**config.mk**
```make
export PLATFORM = asap7
export DESIGN_NAME = tdpram32_bus_responder
export DESIGN_NICKNAME = d
export VERILOG_FILES = /design/src/rtl/tdpram32_bus_responder_pkg.sv /design/src/rtl/tdpram_rsp_fifo.sv /design/src/rtl/tdpram32_bus_responder.sv
export SDC_FILE = /design/constraint.sdc
export NUM_CORES = 1
export LEC_CHECK = 0
export BUFFER_PORTS_ARGS = -buffer_cell BUFx2_ASAP7_75t_R
export CORE_UTILIZATION = 60
export CORNER = TC
export DETAILED_ROUTE_END_ITERATION = 7
export GPL_TIMING_DRIVEN = 0
export PLACE_DENSITY = 0.86
export SKIP_CTS_REPAIR_TIMING = 1
export SLEW_MARGIN = 10
export SYNTH_ARGS = -nofsm -noshare
export SYNTH_HDL_FRONTEND = slang
export SYNTH_HIERARCHICAL = 1
export SYNTH_MINIMUM_KEEP_SIZE = 0
export SYNTH_SLANG_ARGS = --single-unit
export TNS_END_PERCENT = 50
```
**constraint.sdc**
```tcl
# times in ps, capacitances in fF
create_clock -name clk -period 760 [get_ports clk]
set_input_delay 38 -clock clk [delete_from_list [all_inputs] [get_ports clk]]
set_output_delay 38 -clock clk [all_outputs]
set_load 1 [all_outputs]
```
**src/rtl/tdpram32_bus_responder_pkg.sv**
```systemverilog
// Shared types for the dual-port RAM bus responder: burst length codes and
// the sequencer state encoding.
package tdpram32_bus_responder_pkg;

  localparam logic [1:0] LEN_1 = 2'd0;
  localparam logic [1:0] LEN_2 = 2'd1;
  localparam logic [1:0] LEN_4 = 2'd2;
  localparam logic [1:0] LEN_8 = 2'd3;

  typedef enum logic {
    ST_IDLE   = 1'b0,
    ST_RBURST = 1'b1
  } state_t;

  function automatic logic [3:0] beats_of(input logic [1:0] len);
    beats_of = 4'd1;
    case (len)
      LEN_1: beats_of = 4'd1;
      LEN_2: beats_of = 4'd2;
      LEN_4: beats_of = 4'd4;
      LEN_8: beats_of = 4'd8;
    endcase
  endfunction

endpackage

```
**src/rtl/tdpram_rsp_fifo.sv**
```systemverilog
// Read-response FIFO: registered storage, head word visible combinationally,
// occupancy exported so the sequencer can issue reads against free credit.
module tdpram_rsp_fifo #(
  parameter int WIDTH = 33,
  parameter int DEPTH = 4
) (
  input  logic                       clk,
  input  logic                       rst_n,
  input  logic                       push,
  input  logic [WIDTH-1:0]           push_data,
  input  logic                       pop,
  output logic [WIDTH-1:0]           head,
  output logic                       empty,
  output logic [$clog2(DEPTH):0]     count
);
  localparam int PW = $clog2(DEPTH);
  localparam int CW = PW + 1;

  logic [WIDTH-1:0] mem [DEPTH];
  logic [PW-1:0]    wr_ptr;
  logic [PW-1:0]    rd_ptr;
  logic             do_pop;

  assign empty  = (count == '0);
  assign head   = mem[rd_ptr];
  assign do_pop = pop && !empty;

  always_ff @(posedge clk) begin
    if (push) mem[wr_ptr] <= push_data;
  end

  always_ff @(posedge clk or negedge rst_n) begin
    if (!rst_n) begin
      wr_ptr <= '0;
      rd_ptr <= '0;
      count  <= '0;
    end else begin
      if (push)   wr_ptr <= wr_ptr + PW'(1);
      if (do_pop) rd_ptr <= rd_ptr + PW'(1);
      case ({push, do_pop})
        2'b10:   count <= count + CW'(1);
        2'b01:   count <= count - CW'(1);
        default: count <= count;
      endcase
    end
  end

`ifndef SYNTHESIS
  // Credit accounting upstream must make this unreachable.
  no_overflow: assert property (@(posedge clk) disable iff (!rst_n)
    !(push && !do_pop && count == CW'(DEPTH)));
`endif

endmodule

```
**src/rtl/tdpram32_bus_responder.sv**
```systemverilog
// Valid/ready request front end for the 32-bit RAM port: single writes and
// 1/2/4/8-beat incr/wrap read bursts, reads throttled by response credit.
//   state     | meaning
//   ST_IDLE   | accepting requests; writes and beat 0 of reads issue here
//   ST_RBURST | issuing remaining read beats whenever a credit is free
module tdpram32_bus_responder
  import tdpram32_bus_responder_pkg::*;
#(
  parameter int ADDR_WIDTH = 13,
  parameter int RSP_DEPTH  = 4
) (
  input  logic                  clk,
  input  logic                  rst_n,
  input  logic                  req_valid,
  output logic                  req_ready,
  input  logic                  req_we,
  input  logic [ADDR_WIDTH+2:0] req_addr,
  input  logic [3:0]            req_be,
  input  logic [31:0]           req_wdata,
  input  logic [1:0]            req_len,
  input  logic                  req_wrap,
  output logic                  rsp_valid,
  input  logic                  rsp_ready,
  output logic [31:0]           rsp_rdata,
  output logic                  rsp_last,
  output logic                  ram_we,
  output logic                  ram_rd,
  output logic [3:0]            ram_byte_en,
  output logic [ADDR_WIDTH:0]   ram_addr,
  output logic [31:0]           ram_wdata,
  input  logic [31:0]           ram_rdata
);
  localparam int WAW = ADDR_WIDTH + 1;
  localparam int CW  = $clog2(RSP_DEPTH) + 1;
  localparam int OW  = CW + 1;

  state_t          state, state_nxt;
  logic [WAW-1:0]  addr_q, addr_nxt;
  logic [WAW-1:0]  mask_q, mask_nxt;
  logic [2:0]      rem_q, rem_nxt;
  logic            inflight, inflight_last, issue_last;
  logic [CW-1:0]   fifo_count;
  logic [OW-1:0]   occupancy;
  logic            free, fifo_empty;
  logic [32:0]     fifo_head;
  logic [WAW-1:0]  req_word, burst_mask;
  logic [3:0]      req_beats;
  logic            unused_addr_lsb;

  // A single mask covers both modes: all-ones gives plain increment with
  // natural wrap at the top of memory, beats-1 confines the carry.
  function automatic logic [WAW-1:0] next_word(input logic [WAW-1:0] a,
                                               input logic [WAW-1:0] m);
    return (a & ~m) | ((a + WAW'(1)) & m);
  endfunction

  assign unused_addr_lsb = ^req_addr[1:0];
  assign req_word   = req_addr[ADDR_WIDTH+2:2];
  assign req_beats  = beats_of(req_len);
  assign burst_mask = req_wrap ? WAW'(req_beats - 4'd1) : '1;
  assign occupancy  = OW'(fifo_count) + OW'(inflight);
  assign free       = occupancy < OW'(RSP_DEPTH);
  assign ram_wdata  = req_wdata;

  always_comb begin
    state_nxt   = state;
    addr_nxt    = addr_q;
    mask_nxt    = mask_q;
    rem_nxt     = rem_q;
    req_ready   = 1'b0;
    ram_we      = 1'b0;
    ram_rd      = 1'b0;
    ram_byte_en = 4'hF;
    ram_addr    = addr_q;
    issue_last  = 1'b0;
    case (state)
      ST_IDLE: begin
        req_ready = free && rst_n;
        ram_addr  = req_word;
        if (req_we) ram_byte_en = req_be;
        if (req_valid && req_ready) begin
          if (req_we) begin
            ram_we = 1'b1;
          end else begin
            ram_rd = 1'b1;
            if (req_beats == 4'd1) begin
              issue_last = 1'b1;
            end else begin
              addr_nxt  = next_word(req_word, burst_mask);
              mask_nxt  = burst_mask;
              rem_nxt   = 3'(req_beats - 4'd1);
              state_nxt = ST_RBURST;
            end
          end
        end
      end
      ST_RBURST: begin
        if (free) begin
          ram_rd   = 1'b1;
          addr_nxt = next_word(addr_q, mask_q);
          rem_nxt  = rem_q - 3'd1;
          if (rem_q == 3'd1) begin
            issue_last = 1'b1;
            state_nxt  = ST_IDLE;
          end
        end
      end
      default: state_nxt = ST_IDLE;
    endcase
  end

  always_ff @(posedge clk or negedge rst_n) begin
    if (!rst_n) begin
      state         <= ST_IDLE;
      addr_q        <= '0;
      mask_q        <= '0;
      rem_q         <= '0;
      inflight      <= 1'b0;
      inflight_last <= 1'b0;
    end else begin
      state         <= state_nxt;
      addr_q        <= addr_nxt;
      mask_q        <= mask_nxt;
      rem_q         <= rem_nxt;
      inflight      <= ram_rd;
      inflight_last <= issue_last;
    end
  end

  tdpram_rsp_fifo #(
    .WIDTH (33),
    .DEPTH (RSP_DEPTH)
  ) u_rsp_fifo (
    .clk       (clk),
    .rst_n     (rst_n),
    .push      (inflight),
    .push_data ({inflight_last, ram_rdata}),
    .pop       (rsp_ready),
    .head      (fifo_head),
    .empty     (fifo_empty),
    .count     (fifo_count)
  );

  assign rsp_valid = !fifo_empty;
  assign rsp_rdata = rsp_valid ? fifo_head[31:0] : 32'h0;
  assign rsp_last  = rsp_valid && fifo_head[32];

endmodule

```
# Yosys cells after proc, flatten, opt, wreduce, memory -nomap -nowiden
# Memory sizes are Yosys's and may differ from the RTL's.
# Cells that the tools add are included.
[op_classes] bitwise_logic=11 add_sub_neg=10 n_mux=39 order_cmp=1 n_reduce_logical=10 eq_ne=11
[ops] op="14-bit two-way mux" n=6
[ops] op="14-bit AND" n=4
[ops] op="32-bit two-way mux" n=1
[ops] op="14-bit by 1-bit adder with 14-bit output (second input constant)" n=2
[ops] op="14-bit inverter" n=2
[ops] op="14-bit OR" n=2
[ops] op="14-bit one-hot mux with 2 select lines" n=1
[ops] op="1-bit two-way mux" n=19
[ops] op="4-bit one-hot mux with 4 select lines" n=1
[ops] op="3-bit two-way mux" n=4
[ops] op="3-bit one-hot mux with 2 select lines" n=2
[ops] op="3-bit by 1-bit subtractor with 3-bit output (second input constant)" n=3
[ops] op="4-bit two-way mux" n=2
[ops] op="4-bit AND reduction" n=2
[ops] op="2-bit == test (second input constant)" n=3
[ops] op="2-bit inequality test (second input constant)" n=3
[ops] op="1-bit one-hot mux with 2 select lines" n=3
[ops] op="4-bit by 1-bit subtractor with 5-bit output (second input constant)" n=1
[ops] op="2-bit by 1-bit adder with 2-bit output (second input constant)" n=2
[ops] op="3-bit by 1-bit adder with 4-bit output" n=1
[ops] op="2-bit by 1-bit == test with 1-bit output (second input constant)" n=2
[ops] op="4-bit by 1-bit == test with 1-bit output (second input constant)" n=1
[ops] op="1-bit logical AND" n=4
[ops] op="4-bit by 3-bit < comparator with 1-bit output (second input constant)" n=1
[ops] op="other kinds (8)" n=10
[totals] elab_cells=92 mem_count=1 inputBits=92 reg_bits=41 mem_bits_rw=132 out_inout_bits=87
[mem_list] memory="u_rsp_fifo.mem" words=4 word_bits=33 rd=1 rd_ports_with_merged_regs=0 write_ports=1 line="tdpram_rsp_fifo.sv:19" text="logic [WIDTH-1:0] mem [DEPTH];"

# Depth between registers and ports, before layout
# Gate-level depths: netlist of run 1.
[depth] word_depth=11 depth_mapped=7 mapped_depth_nobuf=6

# By module
# Netlist of run 1, hierarchy kept.
[by_module_without_submodules] mod="tdpram_rsp_fifo" instances=1 cells_per_inst=721 area_each_um2=91.796 seq_area_each_um2=41.145
[by_module_without_submodules] mod="tdpram32_bus_responder" instances=1 cells_per_inst=324 area_each_um2=36.523 seq_area_each_um2=9.098

# Least setup slack after synthesis of run 1
# OpenSTA, ideal clock, no wires.
[synth_timing] path_type="register to register" start="register addr_q[1]" end="register addr_q[8]" t_arrival_ps=268.8 path_buffers=2 stages_incl_launch_ff=8 required_ps=731.7 period_less_slack_ps=297.2 setup_slack_ps=462.8 path_cell_list="DFFASRHQNx1 -> BUFx6f -> OR5x1 -> BUFx6f -> OR5x1 -> AND3x1 -> OR5x1 -> OAI21x1"
[synth_between] elab_chain_cells=5
[synth_lines] element="from (decl)" line="tdpram32_bus_responder.sv:38" text="logic [WAW-1:0] addr_q, addr_nxt;"
[synth_lines] element="from (signal assigned)" line="tdpram32_bus_responder.sv:122" text="addr_q <= addr_nxt;"
[synth_lines] element="14-bit by 1-bit adder with 14-bit output" line="tdpram32_bus_responder.sv:54" text="return (a & ~m) | ((a + WAW'(1)) & m);"
[synth_lines] element="14-bit AND" line="tdpram32_bus_responder.sv:54"
[synth_lines] element="14-bit OR" line="tdpram32_bus_responder.sv:54"
[synth_lines] element="14-bit two-way mux" line="tdpram32_bus_responder.sv:98" text="if (free) begin"
[synth_lines] element="14-bit one-hot mux with 2 select lines" line="tdpram32_bus_responder.sv:76" text="case (state)"
# No other way between the ends. The select of a mux whose other input is x is not followed.
# A chain may end at the register's enable or synchronous reset.

# Final worst setup path of run 1
[layout_timing] start="register u_rsp_fifo.rd_ptr[1]" end="output rsp_rdata[27]"
[layout_between] elab_chain_cells=2
[layout_lines] element="from (decl)" line="tdpram_rsp_fifo.sv:21" text="logic [PW-1:0] rd_ptr;"
[layout_lines] element="from (signal assigned)" line="tdpram_rsp_fifo.sv:39" text="if (do_pop) rd_ptr <= rd_ptr + PW'(1);"
[layout_lines] element="memory 4 x 33 bit"
[layout_lines] element="via fifo_head[27]" line="tdpram32_bus_responder.sv:45" text="logic [32:0] fifo_head;"
[layout_lines] element="32-bit two-way mux" line="tdpram32_bus_responder.sv:145" text="assign rsp_rdata = rsp_valid ? fifo_head[31:0] : 32'h0;"
[layout_lines] element="to (decl)" line="tdpram32_bus_responder.sv:24" text="output logic [31:0] rsp_rdata,"
# The timed path passes the listed nets, and every way through them passes these cells.

==> results of run 1 <==
placed cells by master (no fill, tap or decap), drive strengths merged, types with 7 or more instances in the layout:
| cell type | count |
|---|---|
| OA21 | 19 |
| BUF | 347 |
| AOI21 | 9 |
| AND4 | 14 |
| NAND2 | 52 |
| XNOR2 | 9 |
| OR3 | 22 |
| AND2 | 50 |
| INV | 103 |
| AO32 | 7 |
| AND3 | 15 |
| OAI21 | 10 |
| NOR2 | 178 |
| AO21 | 225 |
| DFFHQN | 132 |
| DFFASRHQN | 31 |
| TIEHI | 31 |
| OA211 | 37 |
critical path, delay by kind of cell, from the launching register on:
family          cells  cell delay, ps
buf+inv             3             101
flops               1              85
compound gates      2              70
simple gates        1              21
cell usage after synthesis, drive strengths merged:
| cell | number |
|---|---|
| AND4 | 14 |
| OR4 | 6 |
| AOI211 | 2 |
| NAND2 | 52 |
| INV | 97 |
| OA211 | 37 |
| AND5 | 4 |
| DFFHQN | 132 |
| AOI21 | 9 |
| OAI21 | 10 |
| NOR3 | 1 |
| BUF | 104 |
| OA21 | 19 |
| AO22 | 2 |
| AND2 | 50 |
| NOR2 | 178 |
| DFFASRHQN | 31 |
| AO32 | 7 |
| AND3 | 15 |
| XNOR2 | 9 |
| TIEHI | 2 |
| OR2 | 6 |
| XOR2 | 2 |
| AO21 | 225 |
| OAI22 | 2 |
| OR5 | 5 |
| OR3 | 22 |
| AOI22 | 2 |
how the worst max path moves through the flow:
stage               slack [ps]  cells after the start            startpoint             to
floorplan                  463                      7             addr_q[1]      addr_q[8]
global placement           432                      7                 rst_n      addr_q[8]
detailed placement         430                      7                 rst_n      addr_q[8]
CTS                        358                      6  u_rsp_fifo/rd_ptr[1]   rsp_rdata[2]
global route               344                      6  u_rsp_fifo/rd_ptr[1]   rsp_rdata[2]
finish                     359                      6  u_rsp_fifo/rd_ptr[1]  rsp_rdata[27]
logic make-up (layout without fill, tap and decap cells):
logic type,count (synthesis),in the layout,synth area share
buffers and inverters,201,450,0.1085
AND/OR/NAND/NOR,353,353,0.2493
other,2,31,0.0006817
flip-flops,163,163,0.3915
XOR/XNOR,11,11,0.01375
AO/OA/AOI/OAI,315,315,0.2362
metrics by stage:
| step | hold slack, ps | power [mW] | setup WS [ps] | area [um2] |
|---|---|---|---|---|
| finish | 0.5958 | 1.677 | 359.0 | 154.9 |
| global route | -0.3598 | 1.727 | 344.3 | 154.9 |
| CTS | -24.73 | 1.667 | 357.8 | 149.4 |
| detailed placement | 57.47 | 1.404 | 430.4 | 143.0 |
| global placement | 57.28 | 1.392 | 432.4 | 143.0 |
| floorplan | 16.84 | 1.251 | 462.8 | 129.6 |
power groups by stage:
stage / logic [mW] / registers, mW / clock network, mW
2_1_floorplan: 0.674 / 0.577 / 0
3_3_place_gp: 0.807 / 0.585 / 0
3_5_place_dp: 0.817 / 0.587 / 0
4_1_cts: 0.820 / 0.580 / 0.267
5_1_grt: 0.865 / 0.587 / 0.275
6_report: 0.829 / 0.580 / 0.267
final cells by class:
| class | count | area, um2 | share of cell area |
|---|---|---|---|
| buffer | 104 | 9.637 | 0.06222 |
| clock buffer | 26 | 5.861 | 0.03784 |
| clock inverter | 6 | 0.5249 | 0.003389 |
| inverter | 97 | 4.287 | 0.02768 |
| multi-input combinational | 679 | 64.06 | 0.4136 |
| sequential | 163 | 50.24 | 0.3244 |
| tap | 106 | 3.091 | 0.01996 |
| tie | 31 | 1.356 | 0.008755 |
| timing repair buffer | 217 | 15.82 | 0.1021 |
registers in the layout, indices dropped and copies added, names as in the netlist:
register and cells:
u_rsp_fifo/mem 132, addr_q 14, mask_q 4, rem_q 3
u_rsp_fifo/count 3, u_rsp_fifo/rd_ptr 2, u_rsp_fifo/wr_ptr 2, inflight 1
inflight_last 1, state 1
per-layer routing:
layer / GRT usage / wire length [um] / part of all wire / vias up
M1: - / - / - / 3921
M2: 0.2657 / 991 / 0.35 / 5276
M3: 0.2502 / 1453 / 0.51 / 745
M4: 0.03081 / 307 / 0.11 / 128
M5: 0.03991 / 111 / 0.039 / 0
M6: 0 / 0 / 0 / 0
M7: 0 / 0 / 0 / -
==> out/metrics.yaml, run 1 <==
reg2regPathDepth: 7
layout.nets: 1402
antenna_cells: 0
path_max_fanout: 10
start_util: 0.6150
fin_crit_sh: 0.5277
finalCoreUtilization: 0.7423
p_clk_frac: 0.159
peakVddDrop_mv: 4.232
clkTransAtPathRegs_ps: 16
synth-seq-cells: 163
hold_end: "inflight"
htree_levels: 4
cts_buffers: 17
portBuffers: 142
syn_area_um2: 128.3
grt_max_degree: 37
cts_root_buf: "BUFx4"
vias: 10070
syn_to_final_growth_pct: 20.70
min_from: "req_valid"
track_usage: 0.1205
grt_setup_unrepaired: "no"
finalSetupViolCount: 0
path_cells: "INVx1, BUFx2, OA211x2, AO21x1, AND2x2, BUFx2"
worst_hold_path.num_cells: 4
seq_power_share: 0.346
required_ps: 722
via_per_inst: 7.047
ios: 179
hold_path_class: "in -> reg"
arrival_ps: 363
final.setup.tns_ps: 0
synth_area_leaders: "DFFHQNx1, AO21x1, NOR2x1"
power.internal_mw: 1.087
synth_cell_types: 37
drc: 0
grt_overflow: 0
crit_path_frequent_cell: "BUFx2"
fmax_mhz: 2493
layoutNonFillerInstCount: 1429
worstSetupPathType: "reg -> out"
cp_slowest_cell: "DFFASRHQNx1"
period_needed_ps: 401.0
die_h_um: 16.62
maxCapViolCount: 0
std_cell_rows: 53
regToRegSetupSlack_ps: 451
avgSynthCellArea_um2: 0.1228
die_w_um: 16.62
routabilityCongestion: 0.5657
synth_largest_area_cell: "DFFHQNx1"
cts_tree: "built"
grt_pass1_wl_um: 4349
p_comb_frac: 0.495
slew_headroom: 0.6609
skew_ps: 10.36
hold_viol_final: 0
end_kind: "primary output"
dp.cells: 1322
drtIter0Drc: 172
dieArea_um2: 276.4
crit_path_start_kind: "register"
drtPass1Iterations: 5
ys_seq_area_frac: 0.3915
cts_sinks: 163
layout-drive-gt1-share: 0.3726
ys_warn_count: 33
cts.path.max_buffers: 2
leakage_nw: 129.7
final_max_slew_viol_count: 0
power.density_nw_per_um2: 10830
r2r-start: "u_rsp_fifo/count[1]"
netlist.area_leader.share: 0.3000
netSwitchingPower_uw: 589.3
postRouteAntennaNets: 0
routed_wirelength_um: 2863
insertion_delay_ps: 90
synthCells: 1045
tightest_slew_ps: 108.5
core_um2: 208.6
post-dp-hpwl_um: 2031
avgRoutedWirePerCell_um: 2.003
grt_pass1_vias: 8974
status: "finished clean"
r2r-end: "addr_q[8]"
fillers: 1099
cpPeakStageDelay_ps: 85
swShare: 0.3515
Note: power is estimated with default switching activity, not from simulation.
==> inputs of run 2 (changes only) <==
--- a/config.mk
+++ b/config.mk
@@ -5,12 +5,13 @@
 export SDC_FILE = /design/constraint.sdc
 export NUM_CORES = 1
 export LEC_CHECK = 0
+export ABC_AREA = 1
 export BUFFER_PORTS_ARGS = -buffer_cell BUFx2_ASAP7_75t_R
-export CORE_UTILIZATION = 60
+export CORE_UTILIZATION = 52
 export CORNER = TC
 export DETAILED_ROUTE_END_ITERATION = 7
 export GPL_TIMING_DRIVEN = 0
-export PLACE_DENSITY = 0.86
+export PLACE_DENSITY = 0.79
 export SKIP_CTS_REPAIR_TIMING = 1
 export SLEW_MARGIN = 10
 export SYNTH_ARGS = -nofsm -noshare
==> constraint.sdc (replaced) <==
# times in ps, capacitances in fF
create_clock -name clk -period 350 [get_ports clk]
set_input_delay 17.5 -clock clk [delete_from_list [all_inputs] [get_ports clk]]
set_output_delay 17.5 -clock clk [all_outputs]
set_load 1 [all_outputs]
==> out/metrics.yaml, run 2 <==
status: "finished clean"
clkTransAtPathRegs_ps: 17  # about the same
leakage_nw: 135.5  # +4.5%
antenna_cells: 0  # unchanged
slew_headroom: 0.5292  # -0.1318
std_cell_rows: 58  # +9.4%
power.density_nw_per_um2: 22790  # +110%
routed_wirelength_um: 2954  # +3.2%
grt_pass1_wl_um: 4355  # +0.14%
die_w_um: 17.85  # +7.4%
portBuffers: 143  # +0.70%
dieArea_um2: 318.7  # +15%
ios: 179  # unchanged
via_per_inst: 6.724  # -4.6%
avgRoutedWirePerCell_um: 1.908  # -4.8%
cts.path.max_buffers: 2  # unchanged
syn_to_final_growth_pct: 26.89
grt_overflow: 0  # unchanged
peakVddDrop_mv: 10.66  # +150%
end_kind: "primary output"
insertion_delay_ps: 86  # -4 ps
hold_path_class: "in -> reg"
layout-drive-gt1-share: 0.3876  # +0.01493
start_util: 0.5275  # -0.08755
ys.flop_type: "DFFHQNx1"
finalSetupViolCount: 0  # unchanged
vias: 10410  # +3.4%
path_buf_inv: 2  # -1
r2r-end: "addr_q[8]"
htree_levels: 4  # unchanged
drtIter0Drc: 153  # -11%
cts_root_buf: "BUFx4"
ys_seq_area_frac: 0.3844  # -0.007120
ys_warn_count: 33  # unchanged
routabilityCongestion: 0.5419  # -4.2%
syn_area_um2: 130.7  # +1.9%
cts_sinks: 163  # unchanged
skew_ps: 5.401  # -4.955 ps
cts_buffers: 17  # unchanged
track_usage: 0.1055  # -0.01497
postRouteAntennaNets: 0  # unchanged
tightest_slew_ps: 150.7  # +42.17 ps
synth_largest_area_cell: "DFFHQNx1"
regToRegSetupSlack_ps: 47  # -404 ps
fmax_mhz: 2942
synth-seq-cells: 163  # unchanged
die_h_um: 17.85  # +7.4%
crit_path_start_kind: "register"
cpPeakStageDelay_ps: 82  # -3 ps
min_from: "req_valid"
r2r-start: "u_rsp_fifo/count[1]"
critical_path.endpoint: "rsp_rdata[30]"
power.total_mw: 3.780  # +130%
period_needed_ps: 339.9
final_cell_mix: "BUFx2, AO21x1, NOR2x1, DFFHQNx1, NAND2x1"
largest_reg_flops: 132  # unchanged
mostFrequentLayoutCell: "BUFx2"
worstSetupPathType: "reg -> out"
top_register: "u_rsp_fifo/mem"
netlist.area_leader.share: 0.2945  # -0.005455
post-dp-hpwl_um: 2008  # -1.1%
cp_slowest_cell: "DFFASRHQNx1"
hold_viol_final: 0  # unchanged
yosysMostFrequentCell: "AO21x1"
grt_max_degree: 33  # -11%
dp.cells: 1339  # +1.3%
place_area_um2: 145.8  # +1.9%
grt_setup_unrepaired: "yes"
cp-startpoint: "u_rsp_fifo/rd_ptr[1]"
async_reset_ff_frac: 0.1902  # unchanged
path_depth: 6  # unchanged
path_max_fanout: 10  # unchanged
reg2regPathDepth: 9  # +2
cts_tree: "built"
synth_area_leaders: "DFFHQNx1, AO21x1, NOR2x1"
grt_pass1_vias: 8944  # -0.33%
path_cells: "BUFx2, AO21x1, AO21x1, NAND2x1, AND2x2, BUFx2"
design_area_um2: 165.8  # +7.1%
maxCapViolCount: 0  # unchanged
fin_crit_sh: 0.9710
layoutNonFillerInstCount: 1548  # +8.3%
drc: 0  # unchanged
required_ps: 333  # -389 ps
critPathTopFamily: "flip-flops"
synthCells: 1051  # +0.57%
timing.hold.ws_ps: 1.161  # +0.5654 ps
final_max_slew_viol_count: 0  # unchanged
core_um2: 247.8  # +19%
final.setup.tns_ps: 0  # unchanged
synth_cell_types: 32  # -14%
arrival_ps: 322  # -41 ps
drtPass1Iterations: 3  # -2
netlist_top_cells_count: "AO21x1, NOR2x1, DFFHQNx1"
layout.nets: 1511  # +7.8%
avgSynthCellArea_um2: 0.1244  # +1.3%
top_regs: "u_rsp_fifo/mem (132), addr_q (14), mask_q (4)"
run 2: changes by cell type in the layout (fill, tap and decap cells not counted), moves of 10 or more:
cell and delta:
OAI21x1 +24, BUFx2 +74, NAND2x1 +17, OA21x2 -12
AND4x1 -14, INVx1 -38, BUFx3 +14, NAND3x1 +12
AO21x2 +10, AO21x1 +60, OR3x1 -11, NOR2x1 +14
OA211x2 -37
run 2: routing by layer:
layer	GRT usage	vias up	part of all wire	wire length (um)
M7	0	-	0	0
M6	0	0	0	0
M5	0.02920	0	0.029	85
M4	0.03518	114	0.11	316
M3	0.2144	690	0.50	1480
M2	0.2375	5497	0.36	1072
M1	-	4108	-	-
run 2: worst min path at each step:
stage                                 end  cells past startpoint
finish                           inflight                      6
global route                    addr_q[2]                      6
CTS                  u_rsp_fifo/mem[1][7]                      2
floorplan                       addr_q[0]                      0
detailed placement  u_rsp_fifo/mem[2][29]                      2
global placement    u_rsp_fifo/mem[1][20]                      2
run 2: cell type report:
class,count,area [um2]
tie cells,31,1.356
plain buffers,96,9.594
fillers,1267,81.94
clock inverters,13,2.172
well taps,116,3.383
clock buffers,19,4.010
flip-flops and latches,163,50.24
inverters,64,2.916
multi-input cells,725,68.69
repair buffers,321,23.47
run 2: metrics by stage:
step	util	setup WS, ps
2_1_floorplan	-	63.32
3_3_place_gp	0.5883	35.76
3_5_place_dp	0.5883	35.05
4_1_cts	0.6133	-14.81
5_1_grt	0.6693	-2.438
6_report	0.6693	10.14
run 2: report_power, final:
group	internal (mW)	switching (mW)
clock	0.264	0.241
sequential	1.02	0.212
combinational	1.10	0.945
total	2.38	1.40
run 2: logic make-up after synthesis:
group           Yosys count  share of synthesized area
simple gates            358                     0.2580
compound gates          356                     0.2540
flops                   163                     0.3844
buf+inv                 161                    0.08936
xor+xnor                 11                    0.01350
other cells               2                  0.0006693
run 2: tightest hold or removal path, delay by kind of cell:
kind | cells | cell delay (ps)
buf+inv | 3 | 41
compound gates | 1 | 13
simple gates | 2 | 29
